--- src/rtl/des_key_schedule_pkg.sv ---
// Shared tables, state encoding and helpers for the DES key schedule.
package des_key_schedule_pkg;

  localparam int ROUNDS = 16;

  typedef enum logic [0:0] {
    ST_IDLE = 1'b0,
    ST_RUN  = 1'b1
  } ks_state_e;

  // Permuted choice 1: key bit positions (1 = MSB), C half then D half.
  localparam int PC1_TAB [56] = '{
    57, 49, 41, 33, 25, 17,  9,  1, 58, 50, 42, 34, 26, 18,
    10,  2, 59, 51, 43, 35, 27, 19, 11,  3, 60, 52, 44, 36,
    63, 55, 47, 39, 31, 23, 15,  7, 62, 54, 46, 38, 30, 22,
    14,  6, 61, 53, 45, 37, 29, 21, 13,  5, 28, 20, 12,  4
  };

  // Permuted choice 2: positions within C||D (1 = MSB of C).
  localparam int PC2_TAB [48] = '{
    14, 17, 11, 24,  1,  5,  3, 28, 15,  6, 21, 10,
    23, 19, 12,  4, 26,  8, 16,  7, 27, 20, 13,  2,
    41, 52, 31, 37, 47, 55, 30, 40, 51, 45, 33, 48,
    44, 49, 39, 56, 34, 53, 46, 42, 50, 36, 29, 32
  };

  // Left-rotation amount applied before each encrypt round.
  localparam int SHIFT_TAB [16] = '{1, 1, 2, 2, 2, 2, 2, 2, 1, 2, 2, 2, 2, 2, 2, 1};

  function automatic logic [55:0] pc1(input logic [63:0] key);
    logic [55:0] cd;
    cd = '0;
    for (int i = 0; i < 56; i++) cd[6'(55 - i)] = key[6'(64 - PC1_TAB[i])];
    return cd;
  endfunction

  // The step leaving round r is a single-bit rotation in both directions:
  // decrypt walks the table backwards, and the table is symmetric about
  // the single-shift positions seen from r+1.
  function automatic logic single_shift(input logic [3:0] r);
    return SHIFT_TAB[r + 4'd1] == 1;
  endfunction

  function automatic logic [27:0] rot28(input logic [27:0] x, input logic left, input logic one);
    logic [27:0] y;
    if (left) y = one ? {x[26:0], x[27]} : {x[25:0], x[27:26]};
    else      y = one ? {x[0], x[27:1]}  : {x[1:0], x[27:2]};
    return y;
  endfunction

  function automatic logic [55:0] rot_cd(input logic [55:0] cd, input logic left, input logic one);
    return {rot28(cd[55:28], left, one), rot28(cd[27:0], left, one)};
  endfunction

  // High when any key byte carries even parity (DES keys use odd parity).
  function automatic logic any_even_byte(input logic [63:0] key);
    logic bad;
    bad = 1'b0;
    for (int k = 0; k < 8; k++) if (~^key[6'(8 * k) +: 8]) bad = 1'b1;
    return bad;
  endfunction

endpackage

--- src/rtl/des_key_schedule_pc2.sv ---
// Combinational PC2 selection: 56-bit C||D to one 48-bit round subkey.
module des_key_schedule_pc2
  import des_key_schedule_pkg::*;
(
  input  logic [55:0] cd_i,
  output logic [47:0] subkey_o
);

  // Pick the 48 subkey bits out of C||D; bit 1 of the subkey is the MSB.
  always_comb begin
    subkey_o = '0;
    for (int i = 0; i < 48; i++) subkey_o[6'(47 - i)] = cd_i[6'(56 - PC2_TAB[i])];
  end

endmodule

--- src/rtl/des_key_schedule.sv ---
// DES key schedule: loads one 64-bit key and issues the 16 round subkeys,
// one per valid/ready handshake, in encrypt (K1..K16) or decrypt (K16..K1) order.
//
//   state   | meaning
//   --------+----------------------------------------------------------
//   ST_IDLE | waiting for a key; key_ready high
//   ST_RUN  | presenting subkey for round round_q; subkey_valid high
module des_key_schedule
  import des_key_schedule_pkg::*;
#(
  parameter bit PARITY_CHK = 1'b0
) (
  input  logic        sys_clk,
  input  logic        sys_rst_n,
  input  logic [63:0] key_in,
  input  logic        decrypt,
  input  logic        key_valid,
  output logic        key_ready,
  output logic [47:0] subkey,
  output logic [3:0]  subkey_round,
  output logic        subkey_valid,
  input  logic        subkey_ready,
  output logic        parity_err,
  output logic        busy
);

  ks_state_e   state_q, state_d;
  logic [55:0] cd_q, cd_d;
  logic [3:0]  round_q, round_d;
  logic        dec_q, dec_d;
  logic        par_q, par_d;
  logic [55:0] pc1_cd;

  assign pc1_cd = pc1(key_in);

  // State register and schedule datapath registers.
  always_ff @(posedge sys_clk or negedge sys_rst_n) begin
    if (!sys_rst_n) begin
      state_q <= ST_IDLE;
      cd_q    <= '0;
      round_q <= '0;
      dec_q   <= 1'b0;
      par_q   <= 1'b0;
    end else begin
      state_q <= state_d;
      cd_q    <= cd_d;
      round_q <= round_d;
      dec_q   <= dec_d;
      par_q   <= par_d;
    end
  end

  // Next state, load/rotate of C and D, and handshake outputs.
  always_comb begin
    state_d      = state_q;
    cd_d         = cd_q;
    round_d      = round_q;
    dec_d        = dec_q;
    par_d        = par_q;
    key_ready    = 1'b0;
    subkey_valid = 1'b0;
    busy         = 1'b0;
    unique case (state_q)
      ST_IDLE: begin
        key_ready = 1'b1;
        if (key_valid) begin
          state_d = ST_RUN;
          // Decrypt starts from K16, which sits at the unrotated PC1 value.
          cd_d    = decrypt ? pc1_cd : rot_cd(pc1_cd, 1'b1, 1'b1);
          dec_d   = decrypt;
          round_d = '0;
          par_d   = PARITY_CHK && any_even_byte(key_in);
        end
      end
      ST_RUN: begin
        subkey_valid = 1'b1;
        busy         = 1'b1;
        if (subkey_ready) begin
          round_d = round_q + 4'd1;
          cd_d    = rot_cd(cd_q, !dec_q, single_shift(round_q));
          if (round_q == 4'(ROUNDS - 1)) state_d = ST_IDLE;
        end
      end
      default: state_d = ST_IDLE;
    endcase
  end

  des_key_schedule_pc2 u_pc2 (
    .cd_i     (cd_q),
    .subkey_o (subkey)
  );

  assign subkey_round = round_q;
  assign parity_err   = par_q;

endmodule

--- config.mk ---
export PLATFORM = ihp-sg13g2
export DESIGN_NAME = des_key_schedule
export DESIGN_NICKNAME = d
export VERILOG_FILES = /design/src/rtl/des_key_schedule_pkg.sv /design/src/rtl/des_key_schedule_pc2.sv /design/src/rtl/des_key_schedule.sv
export SDC_FILE = /design/constraint.sdc
export NUM_CORES = 1
export LEC_CHECK = 0
export BUFFER_PORTS_ARGS = -buffer_cell sg13g2_buf_2
export CORE_MARGIN = 35
export CORE_UTILIZATION = 57
export CTS_CLUSTER_DIAMETER = 40
export DETAILED_ROUTE_END_ITERATION = 6
export GPL_ROUTABILITY_DRIVEN = 0
export PLACE_DENSITY_LB_ADDON = 0.3
export SYNTH_ARGS = -nofsm -noshare
export SYNTH_HDL_FRONTEND = slang
export SYNTH_SLANG_ARGS = --single-unit
export TNS_END_PERCENT = 30
--- constraint.sdc ---
create_clock -name sys_clk -period 1.6 [get_ports sys_clk]
set_clock_uncertainty 0.1 [all_clocks]
set_input_delay 0.16 -clock sys_clk [delete_from_list [all_inputs] [get_ports sys_clk]]
set_output_delay 0.16 -clock sys_clk [all_outputs]
set_load 0.01 [all_outputs]
; After elaboration in Yosys (flattened, before gate mapping)
; Memories as Yosys holds them, arrays and structs flattened.
; Cells that the tools add are included.
; W data, S select, Z words.
[totals]
regBits = 62
latchBits = 0
mem_bits_rw = 0
mem_bits_ro = 512
in_bits = 69
output_inout_bits = 56
memories = 1
[classes]
addsub = 1
multipliers = 0
div = 0
magnitude_cmp = 1
n_eq_ne = 4
n_shift = 0
mux = 21
bitwise_logic = 2
n_reduce_logical = 2
[mem_list]
columns = name, depth, word_bits, read_ports, rd_ports_with_merged_regs, wr, line
row1 = (name not given), 16, 32, 1, 0, 0, des_key_schedule_pkg.sv:41  ; return SHIFT_TAB[r + 4'd1] == 1;
[op_table]
columns = operator, count
row1 = $mux W28, 6
row2 = $mux W56, 2
row3 = $pmux W56 S2, 1
row4 = $mux W32, 2
row5 = $mux W33, 1
row6 = $eq A32 B2 Y1 const B, 1
row7 = $mux W4, 2
row8 = $pmux W4 S2, 1
row9 = $ge A5 B5 Y1 const B, 1
row10 = $mux W1, 5
row11 = $not A4 Y5, 1
row12 = $add A4 B1 Y4 const B, 1
row13 = $eq A4 B4 Y1 const B, 1
row14 = $ne A2 B2 Y1 const B, 2
row15 = $reduce_and A2 Y1, 2
row16 = $pmux W1 S2, 1
row17 = $not A1 Y1, 1

; Depth between registers and ports, before layout
; Gate-level depths: netlist (run 1).
[logic_depth]
depth_word = 10
ltp_mapped = 9
ltp_nobuf = 6

; Modules after synthesis
; From an unflattened synthesis (run 1), not the netlist that was laid out.
[hier_totals]
hier_cells = 555
hier_area_um2 = 8848.0
[by_module_without_submodules]
columns = mod, n_inst, cells_per_inst, area_per_inst_um2, seq_area_each_um2
row1 = des_key_schedule, 1, 506, 8492.4, 3037.3
row2 = des_key_schedule_pc2, 1, 49, 355.6, 0.0

; Least setup slack after synthesis (run 1)
; Ideal clock, no wire load.
[synth_timing]
path_type = flip-flop to flip-flop
from = register round_q[1], in the netlist subkey_round[1]
to = register cd_q[12]
setup_ps = 124
t_arrival_ps = 1112
setup_slack_ps = 264
path_stages_with_launch = 9
n_path_buf = 3
period_less_slack_ps = 1336
cell_sequence = dfrbpq_1 -> buf_8 -> or4_1 -> o21ai_1 -> buf_8 -> buf_8 -> mux4_1 -> a221oi_1 -> a21oi_1
[synth_via]
elab_chain_cells = 10
[synth_rtl]
columns = item, line
row1 = from (decl), des_key_schedule.sv:29  ; logic [3:0] round_q, round_d;
row2 = from (signal assigned), des_key_schedule.sv:47  ; round_q <= round_d;
row3 = $add A4 B1 Y4 *, des_key_schedule_pkg.sv:41
row4 = $not A4 Y5 (not written as such) *, des_key_schedule_pkg.sv:41
row5 = $mem_v2 Z16 W32 / $ge A5 B5 Y1 (equally long branches), n/a
row6 = $mux W32 (not written as such) * (2 in series), des_key_schedule_pkg.sv:41
row7 = $eq A32 B2 Y1 *, des_key_schedule_pkg.sv:41
row8 = "$mux W28, on equally long branches", "des_key_schedule_pkg.sv:46, des_key_schedule_pkg.sv:47"
row9 = $mux W28 *, des_key_schedule_pkg.sv:46  ; if (left) y = one ? {x[26:0], x[27]} : {x[25:0], x[27:26]};
row10 = $mux W56 *, des_key_schedule.sv:78  ; if (subkey_ready) begin
row11 = $pmux W56 S2 *, des_key_schedule.sv:63  ; unique case (state_q)
row12 = to (signal assigned), des_key_schedule.sv:40  ; cd_q <= '0;
row13 = to (signal assigned), des_key_schedule.sv:46  ; cd_q <= cd_d;
row14 = to (decl), des_key_schedule.sv:28  ; logic [55:0] cd_q, cd_d;
; Every way passes the cells marked *; elsewhere a longest branch is shown, timed or not. The select of a mux whose other input is x is not followed.
; A chain may end at the register's enable or synchronous reset.

; Worst setup path in the final report (run 1)
[layout_timing]
from = register round_q[1], in the netlist subkey_round[1]
to = register cd_q[2]
; Same word-level chain as after synthesis.

==> metrics, run 1 <==
Syn Area/Cell=16.1 um^2; P&R area growth vs syn=9.94%; Yosys top cell by area=dfrbpq_1; WL Metal2=9.90 mm; Root Driver=buf_4; outcome=finished, violations left; drt total wl=20.0 mm; Max FO, Critical Path=7; tapcell count=0; initial antenna violation count=0; Inserted Clock Buffers=17; Setup crit start kind=flip-flop; Synth top area share=33.7%; Cell variety after synth=28; Final ANT Viol Nets=0; Sw Pwr=2.55 mW; R2R Setup Slk=0.09 ns; register area share after synthesis=about a third; Reg clk slew, reported paths=0.03 ns; Yosys reg bits=just over 60; Starting Density=59.5%; Fin. Hold Viols=0; global-route wire length before repair=between 30 and 40 mm; DRC viols=0; Clock Latency Late Sink=0.33 ns; Metal4 wire length=around 1.3 mm; most frequent cell after synthesis=buf_1; CP endpoint kind=flip-flop; Comb power frac=39.2%; Leak=between 300 and 400 nW; synthesized instance count=between 500 and 600; dominant cells by area after synthesis=dfrbpq_1 34%, mux4_1 19%, a22oi_1 8.8%, buf_1 6.4%, o21ai_1 6.2%; slowest cell delay on critical path=around 0.26 ns; average wire per standard cell=31.4 um; Worst slew margin=87.0%; final core occ=65.4%; Power Density=806 nW/um^2; # diodes=0; Peak VDD IR=between 10 and 15 mV; CP max stage cell=or4_1; Sink Count=62; htree depth=4; Final Max Tran Viols=0; core area=15200 um^2; Compound-Gate Fraction of Synth Area=between 10% and 20%; Req. time, crit path=1.72 ns; critical path, cell by cell=or4_1 > o21ai_1 > buf_2 > buf_1 > mux4_1 > a22oi_1 > inv_1; WP data arrival=between 1.5 and 2 ns; multiplexer share of the synthesized area=between 20% and 30%; final worst-path cycle share=94.2%; Reg power frac=45.8%; Synth Cell Area=approximately 9000 um^2; Pre-antenna DRT Iters=5; pin count of the biggest net entering global routing=17; number of port buffers=53; XOR/XNOR share of the synthesized area=0%; vias in the first global route=between 4000 and 5000; fin crit period=1.51 ns; failing checks=fanout limit; share of cells above drive strength 1=16.4%; dpl hpwl=approximately 16 mm; RSZ-0062 raised after global routing=false; crit-path leading delay family=buffers and inverters; Worst Hold Class=in2reg; Metal3 wire length=8.80 mm; CTS tree=done; gr ovfl total=0; I/O pins=between 100 and 150; Tot GR Track Use=6.86%; max-cap violation count=0; drt first-iter violations=243; Max Freq=663 MHz; Die X=196 um; simple-gate share of the synthesized area=11.2%; dominant synthesized flop cell=dfrbpq_1; Synth top cells by count=79 x buf_1, 73 x a22oi_1, 62 x dfrbpq_1, 62 x o21ai_1, 60 x inv_1; clock power share=about 15%; CTS Buffer Depth=2; Synth warnings=1; Place WS=0.0589 ns; measured slew at the worst slew-check pin=roughly 0.33 ns; WP buf/inv=3; Final nets=705; DR vias=4394; die area=38300 um^2; drt via density=6.91; fin worst setup slack=0.0928 ns; power after layout=~8 mW; Rows=32; Vert. Die Dim=196 um; combinational family with the most area after synthesis=multiplexers; Net Sw Frac=31.9%; max-fanout violation count=1; Setup Crit Path Kind=reg2reg; P_int=between 5 and 6 mW; number of endpoints failing setup at the final stage=0; Total Neg Setup Slack=0 ns
-- layout make-up --
type / instances / area, um^2
Clock inverter: 2 / 10.9
Timing Repair Buffer: 147 / 1460
Fill cell: 744 / 5240
Inverter: 60 / 327
Multi-Input combinational cell: 325 / 4510
Sequential cell: 62 / 3040
Tie cell: 23 / 167
Clock buffer: 17 / 392
-- power groups by stage --
stage / registers, mW / clock network [mW] / logic, mW
floorplan: 3.31 / 0 / 2.75
global placement: 3.64 / 0 / 3.04
detailed placement: 3.67 / 0 / 3.09
CTS: 3.65 / 1.23 / 3.12
global route: 3.75 / 1.29 / 3.42
finish: 3.66 / 1.20 / 3.13
-- final timing paths --
| kind | start | to | cells after the start |
|---|---|---|---|
| max | subkey_round[1] | cd_q[2] | 7 |
| min | key_in[4] | cd_q[32] | 4 |
| max reg2reg | subkey_round[1] | cd_q[2] | 7 |
| min reg2reg | cd_q[53] | cd_q[53] | 2 |
| max in group asynchronous | sys_rst_n | cd_q[3] | 4 |
| min in group asynchronous | sys_rst_n | cd_q[54] | 2 |
-- worst register-to-register path, stage delays in order, from the launching register on --
cell	delay, ns
dfrbpq_1	0.23
or4_1	0.26
o21ai_1	0.08
buf_2	0.18
buf_1	0.16
mux4_1	0.25
a22oi_1	0.10
inv_1	0.04
-- repair_timing --
action / CTS / global route
endpoints found under the hold margin: 11 / 0
resized for setup: 0 / 5
hold buffers: 6 / 0
setup endpoints to repair: 0 / 7
setup buffers: 0 / 1
-- per-layer routing --
layer   global-route usage (%)  vias up  part of all wire [%]
Metal1                       -     2199                     -
Metal2                    17.2     2000                    50
Metal3                    10.7      192                    44
Metal4                   0.190        3                   6.4
Metal5                       0        -                 0.065
-- cell families (layout without fill, tap and decap cells) --
| logic type | Yosys count | in the layout |
|---|---|---|
| other cells | 1 | 23 |
| compound gates | 154 | 154 |
| simple gates | 113 | 113 |
| buf+inv | 172 | 226 |
| flops | 62 | 62 |
| mux | 58 | 58 |
-- through the flow --
step / hold slack (ns) / cell area, um^2 / std cells
finish: 0.0281 / 9910 / 636
global route: 0.0333 / 9910 / 636
CTS: 0.0212 / 9890 / 635
detailed placement: 0.252 / 9390 / 610
global placement: 0.254 / 9390 / 610
floorplan: 0.157 / 9170 / 582
-- registers in the layout (all words and copies together) (netlist names) --
signal / count
cd_q: 56
state_q: 1
subkey_round: 4
dec_q: 1
-- placed cells by master, fill, tap and decap left out --
cell type and instances:
nor2b_1 3, dfrbpq_2 2, a21oi_1 9, mux4_1 44
nand3_1 19, o21ai_1 62, nor2_1 5, mux2_1 14
nand2_1 30, or4_1 1, buf_8 28, a22oi_1 73
nand2b_1 26, a21oi_2 1, dlygate4sd3_1 6, nand2_2 1
nor2_2 2, inv_1 62, or2_1 3, and2_1 10
buf_2 63, buf_4 5, nor4_2 1, buf_1 62
dfrbpq_1 60, nand4_1 11, and2_2 1, a21o_1 5
a221oi_1 4, tielo 23
Power figures use the tool's default switching activity.
==> run 2, diff against run 1 <==
CELL_PAD_IN_SITES_DETAIL_PLACEMENT = 1   (was not set)
CELL_PAD_IN_SITES_GLOBAL_PLACEMENT = 1   (was not set)
CORE_UTILIZATION = 44   (was 57)
SYNTH_HIERARCHICAL = 1   (was not set)
==> run 2 against run 1 <==
Effect of this change:
- the run still ends with fanout limit unresolved
- wire length is 14% higher
- final area is 2.7% higher
- area after synthesis is 1.8% lower
- maximum frequency is 2.5% lower
- combinational power is 5% higher
- final cell count is 0.16% higher
==> metrics, run 2 <==
CTS tree=done; Clock Latency Late Sink=0.30 ns; RSZ-0062 raised after global routing=false; share of cells above drive strength 1=15.5%; commonest non-fill, non-tap cell in the layout=buf_1; CP endpoint kind=flip-flop; drt first-iter violations=between 200 and 300; Cell variety after synth=32; Rows=36; DRC viols=0; drt via density=7.06; r2r startpoint=subkey_round[1]; core area=between 15000 and 20000 um^2; Hold Crit Endpoint=cd_q[20]; average wire per standard cell=35.9 um; FF-to-FF End=cd_q[26]; P&R area growth vs syn=14.9%; Tot GR Track Use=under 10%; Final ANT Viol Nets=0; pin count of the biggest net entering global routing=17; WP data arrival=1.62 ns; outcome=finished, violations left; Root Driver=buf_8; max FFs per register=56; Worst Hold Launch=key_in[2]; htree depth=4; clock power share=between 20 and 25%; dominant synthesized flop cell=dfrbpq_1; Syn Area/Cell=15.9 um^2; final worst-path cycle share=96.6%; P_int=6.30 mW; Leak=573 nW; gr ovfl total=0; Metal3 wire length=10.4 mm; Reg power frac=40.6%; Reg clk slew, reported paths=0.03 ns; register area share after synthesis=34.3%; Vert. Die Dim=212 um; Sw Pwr=between 2 and 3 mW; R2R Setup Slk=0.05 ns; Sink Count=62; Worst Hold Class=in2reg; measured slew at the worst slew-check pin=0.387 ns; most frequent cell after synthesis=buf_1; Synth top area share=34.3%; Worst slew margin=a little over four fifths; final core occ=52.8%; Comb power frac=36.2%; Largest Register=cd_q; Die X=212 um; Synth Cell Area=8850 um^2; DR vias=4496; Total Neg Setup Slack=0 ns; FILL cells=1294; Final nets=706; number of endpoints failing setup at the final stage=0; synthesized instance count=555; CP max stage cell=nor4_2; WP buf/inv=1; Power Density=889 nW/um^2; Net Sw Frac=a little over 30%; slowest cell delay on critical path=0.32 ns; hold depth=3; Pre-antenna DRT Iters=4; Final Max Tran Viols=0; drt total wl=between 20 and 25 mm; Setup crit start kind=flip-flop; Starting Density=45.9%; Max FO, Critical Path=7; Fin. Hold Viols=0; vias in the first global route=approximately 4700; Synth warnings=4; max-cap violation count=0; fin crit period=1.55 ns; crit-path most repeated cell=a22oi_1; I/O pins=125; dpl hpwl=18.0 mm; Setup Crit Path Kind=reg2reg; Synth top cells by count=92 x buf_1, 70 x a22oi_1, 62 x dfrbpq_1, 48 x inv_1, 45 x mux4_1; failing checks=fanout limit; crit-path leading delay family=simple AND/OR/NAND/NOR gates; tapcell count=0; critical path, cell by cell=nor4_2 > buf_1 > and2_1 > a22oi_1 > nand3b_1 > a22oi_1 > nand2_1; # diodes=0; Worst R2R Path Depth=7; Max Freq=647 MHz; dominant cells by area after synthesis=dfrbpq_1 34%, mux4_1 19%, a22oi_1 8.6%, buf_1 7.5%, a21oi_1 3.4%; Req. time, crit path=between 1.5 and 2 ns; Metal4 wire length=790 um; global-route wire length before repair=34.6 mm; die area=44900 um^2; Peak VDD IR=roughly 19 mV; WL Metal2=11.6 mm; most frequent cells in the layout=78 x buf_1, 70 x a22oi_1, 64 x buf_2; number of port buffers=53; Inserted Clock Buffers=17; initial antenna violation count=0; Yosys top cell by area=dfrbpq_1; CTS Buffer Depth=2; max-fanout violation count=1; Yosys reg bits=62
==> run 2: cell types whose count changed after synthesis, sizes merged, moves of 5 or more <==
cell | before | now
a21oi | 10 | 33
a221oi | 4 | 15
and2 | 11 | 17
inv | 60 | 48
mux2 | 14 | 3
nand2 | 31 | 26
nand2b | 26 | 8
nand3b | 0 | 9
nand4 | 11 | 3
nor2 | 7 | 21
nor2b | 3 | 14
o21ai | 62 | 27
==> run 2: worst max path at each step <==
stage | start | cells after the start | to | slack (ns)
after CTS | subkey_round[2] | 6 | cd_q[12] | 0.03
after global placement | subkey_round[1] | 7 | cd_q[37] | 0.07
after detailed placement | subkey_round[2] | 7 | cd_q[35] | 0.03
after floorplan | subkey_round[2] | 8 | cd_q[33] | 0.24
after global routing | subkey_round[1] | 7 | cd_q[26] | 0.003
final | subkey_round[1] | 7 | cd_q[26] | 0.05
==> run 2: through the flow <==
| step | cell area (um^2) | hold WS (ns) | std cells | setup slack [ns] | total power [mW] |
|---|---|---|---|---|---|
| 6_report | 10200 | 0.0165 | 637 | 0.0545 | 9.04 |
| 5_1_grt | 10200 | 0.0148 | 637 | 0.00293 | 9.48 |
| 4_1_cts | 10100 | 0.0116 | 636 | 0.0257 | 9.03 |
| 3_5_place_dp | 9270 | 0.240 | 611 | 0.0256 | 6.89 |
| 3_3_place_gp | 9270 | 0.242 | 611 | 0.0680 | 6.75 |
| 2_1_floorplan | 9000 | 0.157 | 576 | 0.240 | 6.05 |
==> run 2: layout make-up <==
cell class	count	area, um^2	share of cell area (%)
clock buffer	17	749	7.37
tie	23	167	1.64
clock inverter	2	10.9	0.107
inverter	48	261	2.57
timing repair buffer	157	1400	13.8
sequential	62	3040	29.9
multi-input combinational	328	4540	44.6
==> run 2: power by group through the flow <==
stage	combinational [mW]	sequential (mW)	clock [mW]
6_report	3.28	3.67	2.09
5_1_grt	3.54	3.76	2.18
4_1_cts	3.25	3.67	2.11
3_5_place_dp	3.20	3.68	0
3_3_place_gp	3.12	3.64	0
2_1_floorplan	2.80	3.25	0
==> run 2: cells by family (layout without fill, tap and decap cells) <==
logic type             count (synthesis)  in the layout  synth area share [%]
AND/OR/NAND/NOR                      130            130                  13.3
flip-flops                            62             62                  34.3
other                                  2             23                 0.164
buffers and inverters                163            224                  14.3
XOR/XNOR                               1              1                 0.164
multiplexers                          48             48                  20.0
AO/OA/AOI/OAI                        149            149                  17.8
==> run 2: worst register-to-register path, delay by kind of cell, from the launching register on <==
kind	cells	stage delay [ns]
AO/OA/AOI/OAI	2	0.24
AND/OR/NAND/NOR	4	0.69
buffers and inverters	1	0.16
flip-flops	1	0.24
==> run 2: timing repair <==
item / 4_1_cts / 5_1_grt
resized for setup: 1 / 10
pin swaps: 0 / 4
setup endpoints to repair: 1 / 28
hold buffers: 6 / 0
endpoints found under the hold margin: 7 / 0
setup buffers: 0 / 1
==> run 2: layer usage <==
metal / global-route usage [%] / up-vias / part of all wire [%]
Metal1: - / 2198 / -
Metal2: 16.0 / 2176 / 51
Metal3: 11.1 / 122 / 46
Metal4: 0.201 / 0 / 3.5
Metal5: 0 / - / 0
==> run 3, diff against run 2 <==
REMOVE_ABC_BUFFERS = 1   (was not set)
==> run 3 against run 2 <==
Effect of this change:
- the flow still finishes with violations (fanout limit)
- sequential share of layout area about the same
- first-iteration DRC count increased by 20%
- final area decreased by 0.16%
- die area unchanged
- non-clock buffer count decreased by 2
- sequential power decreased by 2%
- critical endpoint is now cd_q[34]
- largest power group unchanged
==> metrics, run 3 (synthesis gave the netlist of run 2 again) <==
outcome=finished, violations left; failing checks=fanout limit; P&R area growth vs syn=14.8%; Leak=576 nW; FILL cells=1299; Starting Density=45.9%; I/O pins=125; initial antenna violation count=0; tapcell count=0; hold depth=3; max FFs per register=56; max-fanout violation count=1; CP endpoint kind=flip-flop; Peak VDD IR=a little under 9 mV; Root Driver=buf_8; Setup Crit Path Kind=reg2reg; share of cells above drive strength 1=15.4%; htree depth=4; measured slew at the worst slew-check pin=between 0.3 and 0.4 ns; WP buf/inv=3; CTS Buffer Depth=2; Clock Latency Late Sink=0.30 ns; Req. time, crit path=1.67 ns; DRC viols=0; number of endpoints failing setup at the final stage=0; global-route wire length before repair=34.8 mm; Worst Hold Launch=key_in[28]; Final nets=704; die area=around 45000 um^2; Setup crit start kind=flip-flop; Inserted Clock Buffers=17; gr ovfl total=0; core area=19300 um^2; Worst R2R Path Depth=7; average wire per standard cell=36.9 um; dpl hpwl=between 15 and 20 mm; drt via density=just over 7; Die X=roughly 210 um; most frequent cells in the layout=74 x buf_1, 70 x a22oi_1, 66 x buf_2; drt first-iter violations=315; Worst Hold Class=in2reg; commonest non-fill, non-tap cell in the layout=buf_1; crit-path leading delay family=buffers and inverters; Pre-antenna DRT Iters=5; Tot GR Track Use=6.84%; final worst-path cycle share=approximately 97%; number of port buffers=53; CP max stage cell=mux4_1; FF-to-FF End=cd_q[34]; Fin Hold WS=0.0223 ns; max-cap violation count=0; drt total wl=between 20 and 25 mm; Largest Register=cd_q; R2R Setup Slk=0.05 ns; final core occ=between 50 and 60%; Max FO, Critical Path=8; multi-input logic area=4540 um^2; r2r startpoint=subkey_round[1]; DR vias=4508; Sink Count=62; Hold Crit Endpoint=cd_q[28]; slowest cell delay on critical path=0.26 ns; fin crit period=1.55 ns; Reg clk slew, reported paths=0.03 ns; Worst slew margin=between 80% and 90%; Vert. Die Dim=212 um; Final ANT Viol Nets=0; Rows=36; Fin. Hold Viols=0; pin count of the biggest net entering global routing=17; Max Freq=~650 MHz; Final Max Tran Viols=0; # diodes=0; WP data arrival=about 1.6 ns; vias in the first global route=4616; Seq. cell area=3040 um^2; critical path, cell by cell=nand2_1 > o21ai_1 > buf_8 > buf_4 > mux4_1 > a22oi_1 > inv_1; Power Density=886 nW/um^2; CTS tree=done
run 3: cell types whose count changed in the layout (fill, tap and decap cells not counted), moves of 2 or more:
| cell | previous run | this run |
|---|---|---|
| dfrbpq_2 | 3 | 1 |
| buf_2 | 64 | 66 |
| dfrbpq_1 | 59 | 61 |
| buf_1 | 78 | 74 |
run 3: power breakdown:
part | total, mW | switching, mW | internal (mW)
clock | 2.07 | 0.570 | 1.50
sequential | 3.61 | 0.645 | 2.97
combinational | 3.32 | 1.49 | 1.83
total | 8.99 | 2.70 | 6.29
run 3: how the worst max path moves through the flow:
stage	from	end	slack [ns]	cells past startpoint
finish	subkey_round[1]	cd_q[34]	0.05	7
global route	subkey_round[0]	cd_q[34]	-0.02	7
detailed placement	subkey_round[1]	cd_q[2]	0.02	7
CTS	subkey_round[1]	cd_q[41]	0.009	7
floorplan	subkey_round[2]	cd_q[12]	-2.41	5
global placement	subkey_round[1]	cd_q[7]	0.03	7
run 3: tightest hold or removal path: cells and delay by family:
family          cells  cell delay (ns)
compound gates      2             0.13
buf+inv             1             0.07
run 3: cell type report:
type                       instances  area share (%)
clock inverter                     2           0.107
multi-input combinational        328            44.7
inverter                          48            2.57
sequential                        62            29.9
clock buffer                      17            7.38
tie                               23            1.64
timing repair buffer             155            13.7
run 3: through the flow:
step / instances / instance area [um^2] / power [mW] / worst slack, ns / TNS (ns)
6_report: 635 / 10200 / 8.99 / 0.0537 / 0
5_1_grt: 635 / 10200 / 9.45 / -0.0186 / -0.0186
4_1_cts: 629 / 10100 / 8.96 / 0.00944 / 0
3_5_place_dp: 604 / 9220 / 6.85 / 0.0187 / 0
3_3_place_gp: 604 / 9220 / 6.72 / 0.0287 / 0
2_1_floorplan: 461 / 8000 / 5.95 / -2.41 / -88.95
run 3: layer usage:
metal / GRT usage, % / vias to the layer above / routed length, um
Metal5: 0 / - / 6
Metal1: - / 2203 / -
Metal2: 16.5 / 2182 / 11900
Metal3: 11.3 / 121 / 10700
Metal4: 0.144 / 2 / 826
run 3: repair_timing:
action | CTS | global route
resized for setup | 1 | 10
setup buffers | 0 | 6
pin swaps | 1 | 4
hold buffers | 6 | 0
endpoints found under the hold margin | 6 | 0
setup endpoints to repair | 1 | 37
